$ cat src/rtl/spi_cmd_controller.sv
// Command sequencer between the SPI byte receiver and the BNN OCR image buffer / inference core.
// Decodes command bytes, streams the image payload into the buffer, and starts and tracks inference.
module spi_cmd_controller #(
    parameter int          IMG_BYTES      = 113,
    parameter int          ADDR_W         = 7,
    parameter int          TIMEOUT_CYCLES = 100000,
    parameter logic [7:0]  CMD_LOAD       = 8'hA5,
    parameter logic [7:0]  CMD_START      = 8'h5A,
    parameter logic [7:0]  CMD_CLEAR      = 8'hC3
) (
    input  logic              clk,
    input  logic              rst_n,
    input  logic [7:0]        rx_data,
    input  logic              byte_valid,
    output logic              rx_enable,
    output logic              byte_taken,
    output logic              img_we,
    output logic [ADDR_W-1:0] img_addr,
    output logic [7:0]        img_wdata,
    output logic              infer_start,
    input  logic              infer_done,
    output logic              img_loaded,
    output logic              busy,
    output logic              err_cmd,
    output logic              err_timeout
);

    localparam int                TMO_W     = $clog2(TIMEOUT_CYCLES + 1);
    localparam logic [ADDR_W-1:0] LAST_ADDR = ADDR_W'(IMG_BYTES - 1);
    localparam logic [TMO_W-1:0]  TMO_LAST  = TMO_W'(TIMEOUT_CYCLES - 1);

    typedef enum logic [1:0] {
        S_CMD,
        S_LOAD,
        S_START,
        S_WAIT
    } state_t;

    state_t            state;
    state_t            state_nx;
    logic              armed;
    logic [ADDR_W-1:0] pay_cnt;
    logic [TMO_W-1:0]  tmo_cnt;

    logic accept;
    logic start_load;
    logic write_byte;
    logic set_err_cmd;
    logic clr_err;
    logic timeout;

    // armed blocks re-acceptance until the receiver has dropped byte_valid
    assign accept = byte_valid && armed && (state == S_CMD || state == S_LOAD);

    always_comb begin
        state_nx    = state;
        start_load  = 1'b0;
        write_byte  = 1'b0;
        set_err_cmd = 1'b0;
        clr_err     = 1'b0;
        timeout     = 1'b0;
        case (state)
            S_CMD: begin
                if (accept) begin
                    if (rx_data == CMD_LOAD) begin
                        start_load = 1'b1;
                        state_nx   = S_LOAD;
                    end else if (rx_data == CMD_START) begin
                        if (img_loaded) state_nx = S_START;
                        else            set_err_cmd = 1'b1;
                    end else if (rx_data == CMD_CLEAR) begin
                        clr_err = 1'b1;
                    end else begin
                        set_err_cmd = 1'b1;
                    end
                end
            end
            S_LOAD: begin
                if (accept) begin
                    write_byte = 1'b1;
                    if (pay_cnt == LAST_ADDR) state_nx = S_CMD;
                end else if (tmo_cnt == TMO_LAST) begin
                    timeout  = 1'b1;
                    state_nx = S_CMD;
                end
            end
            S_START: state_nx = S_WAIT;
            S_WAIT: begin
                // infer_start was high in START, so done is only sampled from here on
                if (infer_done) state_nx = S_CMD;
            end
            default: state_nx = S_CMD;
        endcase
    end

    always_ff @(posedge clk or negedge rst_n) begin
        if (!rst_n) begin
            state       <= S_CMD;
            armed       <= 1'b1;
            pay_cnt     <= '0;
            tmo_cnt     <= '0;
            rx_enable   <= 1'b0;
            byte_taken  <= 1'b0;
            img_we      <= 1'b0;
            img_addr    <= '0;
            img_wdata   <= '0;
            infer_start <= 1'b0;
            img_loaded  <= 1'b0;
            busy        <= 1'b0;
            err_cmd     <= 1'b0;
            err_timeout <= 1'b0;
        end else begin
            state <= state_nx;

            if (accept)           armed <= 1'b0;
            else if (!byte_valid) armed <= 1'b1;

            byte_taken <= accept;
            img_we     <= write_byte;
            if (write_byte) begin
                img_addr  <= pay_cnt;
                img_wdata <= rx_data;
            end

            if (start_load)      pay_cnt <= '0;
            else if (write_byte) pay_cnt <= pay_cnt + 1'b1;

            // gap timer only runs while waiting for payload bytes
            if (state != S_LOAD || accept) tmo_cnt <= '0;
            else                           tmo_cnt <= tmo_cnt + 1'b1;

            if (start_load)                             img_loaded <= 1'b0;
            else if (write_byte && pay_cnt == LAST_ADDR) img_loaded <= 1'b1;

            if (clr_err)          err_cmd <= 1'b0;
            else if (set_err_cmd) err_cmd <= 1'b1;

            if (clr_err)      err_timeout <= 1'b0;
            else if (timeout) err_timeout <= 1'b1;

            rx_enable   <= (state_nx == S_CMD) || (state_nx == S_LOAD);
            infer_start <= (state == S_CMD) && (state_nx == S_START);
            busy        <= (state_nx == S_START) || (state_nx == S_WAIT);
        end
    end

endmodule

$ cat config.mk
export PLATFORM = ihp-sg13g2
export DESIGN_NAME = spi_cmd_controller
export DESIGN_NICKNAME = d
export VERILOG_FILES = /design/src/rtl/spi_cmd_controller.sv
export SDC_FILE = /design/constraint.sdc
export NUM_CORES = 1
export LEC_CHECK = 0
export BUFFER_PORTS_ARGS = -buffer_cell sg13g2_buf_2
export CAP_MARGIN = 15
export CORE_MARGIN = 22
export CORE_UTILIZATION = 46
export DETAILED_ROUTE_END_ITERATION = 8
export PLACE_DENSITY = 0.68
export SYNTH_ARGS = -nofsm -noshare
export SYNTH_HDL_FRONTEND = slang
export SYNTH_SLANG_ARGS = --single-unit
$ cat constraint.sdc
create_clock -name clk -period 1.1 [get_ports clk]
set_input_delay 0.11 -clock clk [delete_from_list [all_inputs] [get_ports clk]]
set_output_delay 0.11 -clock clk [all_outputs]
set_load 0.1 [all_outputs]
---- Word level (Yosys, flattened, before mapping) ----
Index checks and enable logic that the tools add are counted.
storage, ports and cells
  logic and storage cells ................. 82
  flip-flop bits (word level) ............. 50
  output and inout port bits .............. 23
  bits of input ports ..................... 12
cells by class
  muxes and demuxes ....................... 39
  reductions and logical operators ........ 14
  add/sub/neg operators ................... 2
  eq/ne operators ......................... 13
operator list
  operator                                                               number
  1-bit 2-to-1 mux                                                       27
  17-bit by 1-bit adder with 17-bit output, second input constant        1
  17-bit equality test, second input constant                            1
  17-bit 2-to-1 mux                                                      1
  8-bit equality test, second input constant                             2
  2-bit 2-to-1 mux                                                       8
  7-bit 2-to-1 mux                                                       2
  2-bit equality test, second input constant                             4
  8-bit by 7-bit equality test with 1-bit output, second input constant  1
  2-bit case mux with 4 select lines                                     1
  2-bit nonzero test                                                     4
  7-bit by 1-bit adder with 7-bit output, second input constant          1
  7-bit equality test, second input constant                             1
  2-bit by 1-bit equality test with 1-bit output, second input constant  2
  1-bit logical AND                                                      4
  2-bit logical NOT                                                      2
  1-bit logical OR                                                       4
  2-bit by 1-bit != test with 1-bit output, second input constant        2

---- Logic depth before layout (Yosys ltp) ----
Gate-level depths: netlist (run 1).
  depth in word-level cells ............... 8
  depth in mapped cells ................... 6

---- Worst setup path before layout (run 1) ----
No wires, ideal clock.
  path type ............................... register to register
  from .................................... reg busy (netlist name)
  to ...................................... reg pay_cnt[6]
  path slack .............................. -0.153 ns
  setup time .............................. 0.118 ns
  data arrival time ....................... 1.135 ns
  data required time ...................... 0.982 ns
  stages on the path, launching flop included .. 6
  cells stage by stage .................... dfrbpq_1 > buf_2 > nand2b_1 > nor4_1 > and2_1 > mux2_1
RTL lines
  element               line  source
  to (signal assigned)  126   else if (write_byte) pay_cnt <= pay_cnt + 1'b1;
  to (decl)             42    logic [ADDR_W-1:0] pay_cnt;

---- Worst setup path after layout (run 1) ----
  from .................................... reg tmo_cnt[3]
  to ...................................... reg tmo_cnt[13]
on the way
  cells in the longest elaborated chain, start to end .. 2
RTL lines
  element                                   line  source
  from (decl)                               43    logic [TMO_W-1:0] tmo_cnt;
  from (signal assigned)                    130   else tmo_cnt <= tmo_cnt + 1'b1;
  17-bit by 1-bit adder with 17-bit output  130
  17-bit 2-to-1 mux                         129   if (state != S_LOAD || accept) tmo_cnt <= '0;
No other way between the ends.
A chain may end at the register's enable or synchronous reset.

==> results of run 1 <==
sequential cells by signal (all words and copies together), names as in the netlist, 7 cells and up:
name / count
tmo_cnt: 17
img_wdata: 8
img_addr: 7
pay_cnt: 7
layer usage:
layer / vias up / part of all wire [%] / track usage [%]
Metal4: 0 / 0.95 / 0
Metal2: 772 / 57 / 13.9
Metal3: 20 / 42 / 7.58
Metal1: 980 / - / -
Metal5: - / 0 / 0
cell type report:
type                            instances  area share [%]
Sequential cell                        49            49.1
Multi-Input combinational cell        159            34.3
Timing Repair Buffer                   65            11.4
Clock buffer                            9            2.67
Inverter                               15            1.67
Clock inverter                          7           0.780
power groups by stage:
stage | logic (mW) | clock network [mW] | registers (mW)
floorplan | 0.544 | 0 | 4.15
global route | 2.08 | 0.799 | 3.20
CTS | 1.98 | 0.737 | 3.17
global placement | 1.96 | 0 | 3.19
finish | 1.97 | 0.713 | 3.17
detailed placement | 1.98 | 0 | 3.20
path summary, 6_finish.rpt:
kind	start	endpoint	depth (start not counted)
max	tmo_cnt[3]	tmo_cnt[13]	6
min	byte_valid	armed	2
max reg2reg	tmo_cnt[3]	tmo_cnt[13]	6
min reg2reg	img_addr[0]	img_addr[0]	2
max in group asynchronous	rst_n	tmo_cnt[8]	3
min in group asynchronous	rst_n	busy	1
placed cells by master, fill, tap and decap left out, types with 4 or more instances in the layout:
cell type,netlist,layout
dfrbpq_1,49,48
buf_2,5,38
nor2_1,26,26
buf_1,2,26
inv_1,15,22
o21ai_1,20,20
nand4_1,14,14
nand2_1,13,13
and2_1,13,13
mux2_1,13,13
nand3_1,9,9
buf_4,1,9
xor2_1,7,7
nor4_1,7,6
nand2b_1,6,6
a21oi_1,6,6
xnor2_1,6,6
and4_1,4,4
cells by family (layout without fill, tap and decap cells):
| kind of cell | Yosys count | count (layout) | synth area share, % |
|---|---|---|---|
| muxes | 13 | 13 | 5.59 |
| and+or+nand+nor | 104 | 104 | 23.0 |
| buffers and inverters | 23 | 96 | 3.70 |
| xor gates and xnor gates | 13 | 13 | 4.47 |
| DFF | 49 | 49 | 56.9 |
| AOI/OAI and AO/OA | 29 | 29 | 6.36 |
per-stage QoR:
| stage | area, um2 | setup slack [ns] | std cells | utilization [%] |
|---|---|---|---|---|
| 2_1_floorplan | 4230 | 0.0493 | 231 | - |
| 3_3_place_gp | 4690 | 0.0648 | 285 | 52.0 |
| 3_5_place_dp | 4690 | 0.0498 | 285 | 52.0 |
| 4_1_cts | 4860 | 0.0338 | 301 | 53.8 |
| 5_1_grt | 4890 | -0.0285 | 304 | 54.2 |
| 6_report | 4890 | 0.0418 | 304 | 54.2 |
repair_timing:
item,in CTS,in global routing
hold buffers,0,0
endpoints found under the setup margin,0,5
endpoints found under the hold margin,0,0
setup buffers,0,3
resized for setup,0,2
==> impl_metrics.csv, run 1 <==
group,metric,value,unit
clock_tree,cts_tree,"done",
power,p_comb_share,33.7,%
global_route,grt_first_pass_wirelength,11200,um
power,power_frac_clock,12.2,%
power,vdd_drop_max,0.00678,V
finish,multi_input_area,0.00168,mm2
logic_synthesis,synthCells,231,
global_route,grt_pass1_vias,1836,
logic_synthesis,syn_area,0.00422,mm2
setup_path,path_class,"reg2reg",
routing,metal4_length,68,um
setup_path,crit_path_max_incr_delay,0.21,ns
clock_tree,htree_num_levels,3,
clock_tree,cts.sinks,49,
logic_synthesis,ys_top_cells_by_count,"dfrbpq_1 (49), nor2_1 (26), o21ai_1 (20)",
setup_path,cpMaxStageDelayCell,"dfrbpq_1",
global_route,grt_usage,5.17,%
global_route,antenna_found_initial,0,
sta,max_freq,945,MHz
clock_tree,clock_latency,0.23,ns
routing,wl_metal2,4100,um
sta,slew_headroom,91.1,%
sta,hold_violations,0,
logic_synthesis,syn_area_per_cell,18.3,um2
routing,drt_iter0_drc,55,
setup_path,cpLargestDelayFamily,"simple AND/OR/NAND/NOR gates",
logic_synthesis,ys_seq_area_share,56.9,%
sta,fin_crit,1.06,ns
clock_tree,clkTransAtPathRegs,0.05,ns
routing,viasPerCell,5.83,
die,placeableCoreArea,0.00903,mm2
sta,drv_fanout,0,
power,p_int,3.83,mW
setup_path,critPathMaxFanout,3,
logic_synthesis,netlist.area_leader.share,56.9,%
routing,antenna_left,0,
clock_tree,cts_buffers,9,
power,p_seq_share,54.1,%
sta,skew,0.00371,ns
logic_synthesis,yosysMostFrequentCell,"dfrbpq_1",
power,switchingPower,2.02,mW
finish,nFillCells,515,
global_route,grt-ovfl-total,0,
routing,wl_per_cell,23.6,um
setup_path,worstPathArrival,1.17,ns
logic_synthesis,synth_seq_cells,49,
die,io_pins,35,
setup_path,cp.buffers_inverters,2,
clock_tree,cts.path.max_buffers,2,
die,start_util,46.8,%
logic_synthesis,ys_types,27,
sta,setup_viol,0,
routing,num_vias,1772,
finish,syn_to_final_growth,15.8,%
worst_hold_path,min_path_type,"in2reg",
logic_synthesis,ys_warn_count,1,
die,row_count,25,
die,dieArea,0.0195,mm2
finish,finalNetCount,311,
logic_synthesis,synth_fp_nets,243,
die,die_x,140,um
die,die_y,140,um
placed_design,place_hpwl,5540,um
power,powerDensity,1200,mW/mm2
routing,drc,0,
logic_synthesis,yosys-top-cells-area,"dfrbpq_1 (57%), mux2_1 (5.6%), nor2_1 (4.5%)",
clock_tree,clockRootBuffer,"buf_4",
sta,setup_tns,0,ns
placed_design,io_buffers,34,
routing,wirelength,7180,um
run,drv_cap,0,
placed_design,globalplace.congestion,0.511,
sta,hold_ws,0.0437,ns
logic_synthesis,yosysTopAreaCell,"dfrbpq_1",
sta,rsz0062_at_grt,"true",
power,sw_frac_of_total,34.6,%
global_route,grt_start_max_net_pins,9,
finish,seq_area,0.00240,mm2
power,p_leak,280,nW
setup_path,start_kind,"flop",
finish,antenna_cells,0,
die,tap_cells,0,
routing,wl_metal3,3000,um
routing,drtPass1Iterations,4,
run_status,status,"complete, no violations",
sta,slew_viol_final,0,
setup_path,critPathCaptureType,"flop",
sta,timing.final.crit_share,96.2,%
logic_synthesis,ys.flop_type,"dfrbpq_1",
finish,final_layout_size_suffix_gt1_share,17.8,%
power,power,5.85,mW
setup_path,worst-endpoint-required,1.21,ns
setup_path,r2r_slack,0.04,ns
sta,worst_pin_slew,0.223,ns
setup_path,crit_chain,"nand4_1 -> buf_1 -> nor4_2 -> buf_1 -> nand4_1 -> nand2b_1",
(Power assumes the default switching activity.)
==> run 2, diff against run 1 <==
--- a/config.mk
+++ b/config.mk
@@ -11,6 +11,7 @@
 export CORE_UTILIZATION = 46
 export DETAILED_ROUTE_END_ITERATION = 8
 export PLACE_DENSITY = 0.68
+export SETUP_SLACK_MARGIN = 0.15
 export SYNTH_ARGS = -nofsm -noshare
 export SYNTH_HDL_FRONTEND = slang
 export SYNTH_SLANG_ARGS = --single-unit
==> impl_metrics.csv, run 2 (synthesis results as in run 1) <==
group,metric,value,unit
routing,wl_per_cell,23.0,um
die,io_pins,35,
global_route,grt_pass1_vias,1911,
routing,drt_iter0_drc,80,
setup_path,cp_common_cell,"buf_1",
power,power,5.95,mW
finish,largest_register_ffs,17,
die,dieArea,0.0195,mm2
setup_path,worst-endpoint-required,1.21,ns
finish,antenna_cells,0,
setup_path,worstPathArrival,1.16,ns
global_route,gr-usage-metal3,8.22,%
power,vdd_drop_max,0.0175,V
global_route,gr-usage-metal2,14.3,%
sta,setup_tns,0,ns
placed_design,io_buffers,34,
clock_tree,clockRootBuffer,"buf_4",
clock_tree,cts_hold_buf,0,
placed_design,globalplace.congestion,0.531,
finish,final_cell_mix,"buf_2 (42), buf_1 (39), dfrbpq_1 (38)",
clock_tree,htree_num_levels,3,
sta,worst_pin_slew,0.218,ns
sta,setup_viol,0,
die,die_y,140,um
finish,syn_to_final_growth,23.0,%
power,powerDensity,1150,mW/mm2
global_route,grt_usage,5.45,%
setup_path,start_kind,"flop",
routing,viasPerCell,5.80,
global_route,grt_first_pass_wirelength,11800,um
sta,rsz0062_at_grt,"true",
setup_path,critPathCaptureType,"flop",
clock_tree,cts.path.max_buffers,2,
power,sw_frac_of_total,34.3,%
finish,top_register,"tmo_cnt",
finish,finalNetCount,334,
die,start_util,46.8,%
global_route,grt-ovfl-total,0,
power,p_seq_share,53.5,%
sta,fin_crit,1.05,ns
global_route,busiest_layer,"Metal2",
sta,skew,0.00672,ns
power,power_frac_clock,12.1,%
power,switchingPower,2.04,mW
setup_path,cpMaxStageDelayCell,"and4_2",
placed_design,place_hpwl,5670,um
global_route,grt_use_metal4,0,%
setup_path,critPathMaxFanout,7,
setup_path,cpLargestDelayFamily,"simple AND/OR/NAND/NOR gates",
power,p_leak,267,nW
die,placeableCoreArea,0.00903,mm2
global_route,antenna_found_initial,0,
sta,slew_headroom,91.3,%
routing,antenna_left,0,
global_route,grt_start_max_net_pins,9,
clock_tree,cts.sinks,49,
die,tap_cells,0,
run_status,status,"complete, no violations",
sta,slew_viol_final,0,
setup_path,crit_path_max_incr_delay,0.26,ns
finish,final_layout_size_suffix_gt1_share,25.4,%
routing,num_vias,1896,
clock_tree,cts_tree,"done",
power,p_comb_share,34.4,%
clock_tree,cts_buffers,9,
sta,hold_violations,0,
die,die_x,140,um
clock_tree,clkTransAtPathRegs,0.05,ns
clock_tree,clock_latency,0.24,ns
setup_path,crit_chain,"buf_1 -> and4_2 -> buf_1 -> nand4_1 -> xor2_1 -> nor2_1",
setup_path,path_class,"reg2reg",
power,p_int,3.91,mW
routing,wirelength,7540,um
finish,largestRegisters,"tmo_cnt (17), img_wdata (8)",
finish,final_common_cell,"buf_2",
routing,drtPass1Iterations,4,
die,row_count,25,
worst_hold_path,min_path_type,"in2reg",
sta,max_freq,952,MHz
sta,timing.final.crit_share,95.5,%
run,drv_cap,0,
routing,drc,0,
setup_path,cp.buffers_inverters,2,
sta,drv_fanout,0,
-- run 2: routing by layer --
layer,wire length [um],part of all wire (%)
Metal2,4180,55
Metal4,91,1.2
Metal5,0,0
Metal3,3260,43
-- run 2: worst paths after layout --
| kind | startpoint | slack, ns | cells past startpoint | to |
|---|---|---|---|---|
| setup / recovery | tmo_cnt[3] | 0.05 | 6 | tmo_cnt[10] |
| hold / removal | byte_valid | 0.03 | 2 | armed |
| setup reg to reg | tmo_cnt[3] | 0.05 | 6 | tmo_cnt[10] |
| hold reg to reg | img_addr[4] | 0.29 | 2 | img_addr[4] |
| max in group asynchronous | rst_n | 0.64 | 3 | infer_start |
| min in group asynchronous | rst_n | 0.10 | 1 | tmo_cnt[11] |
-- run 2: power groups by stage --
stage / registers, mW / clock network [mW] / logic (mW)
finish: 3.18 / 0.720 / 2.04
global route: 3.22 / 0.799 / 2.17
CTS: 3.19 / 0.738 / 2.00
detailed placement: 3.23 / 0 / 1.96
global placement: 3.23 / 0 / 1.94
floorplan: 4.15 / 0 / 0.562
-- run 2: cell type report --
class	count	area [um2]
sequential	49	2420
multi-input combinational	159	1720
timing repair buffer	88	793
fill	489	3840
clock buffer	9	131
clock inverter	7	38.1
inverter	15	83.5
-- run 2: repair_timing --
action,in CTS,in global routing
resized for setup,10,12
endpoints found under the setup margin,37,28
pin swaps,13,14
setup buffers,11,12
-- run 2: through the flow --
step	worst slack, ns	utilization, %	hold WS (ns)	instances	cell area (um2)
floorplan	0.0993	-	0.197	231	4300
global placement	0.0873	52.8	0.274	288	4770
detailed placement	0.0380	52.8	0.279	288	4770
CTS	0.103	56.0	0.0219	315	5060
global route	0.00469	57.5	0.00690	327	5190
finish	0.0498	57.5	0.0312	327	5190
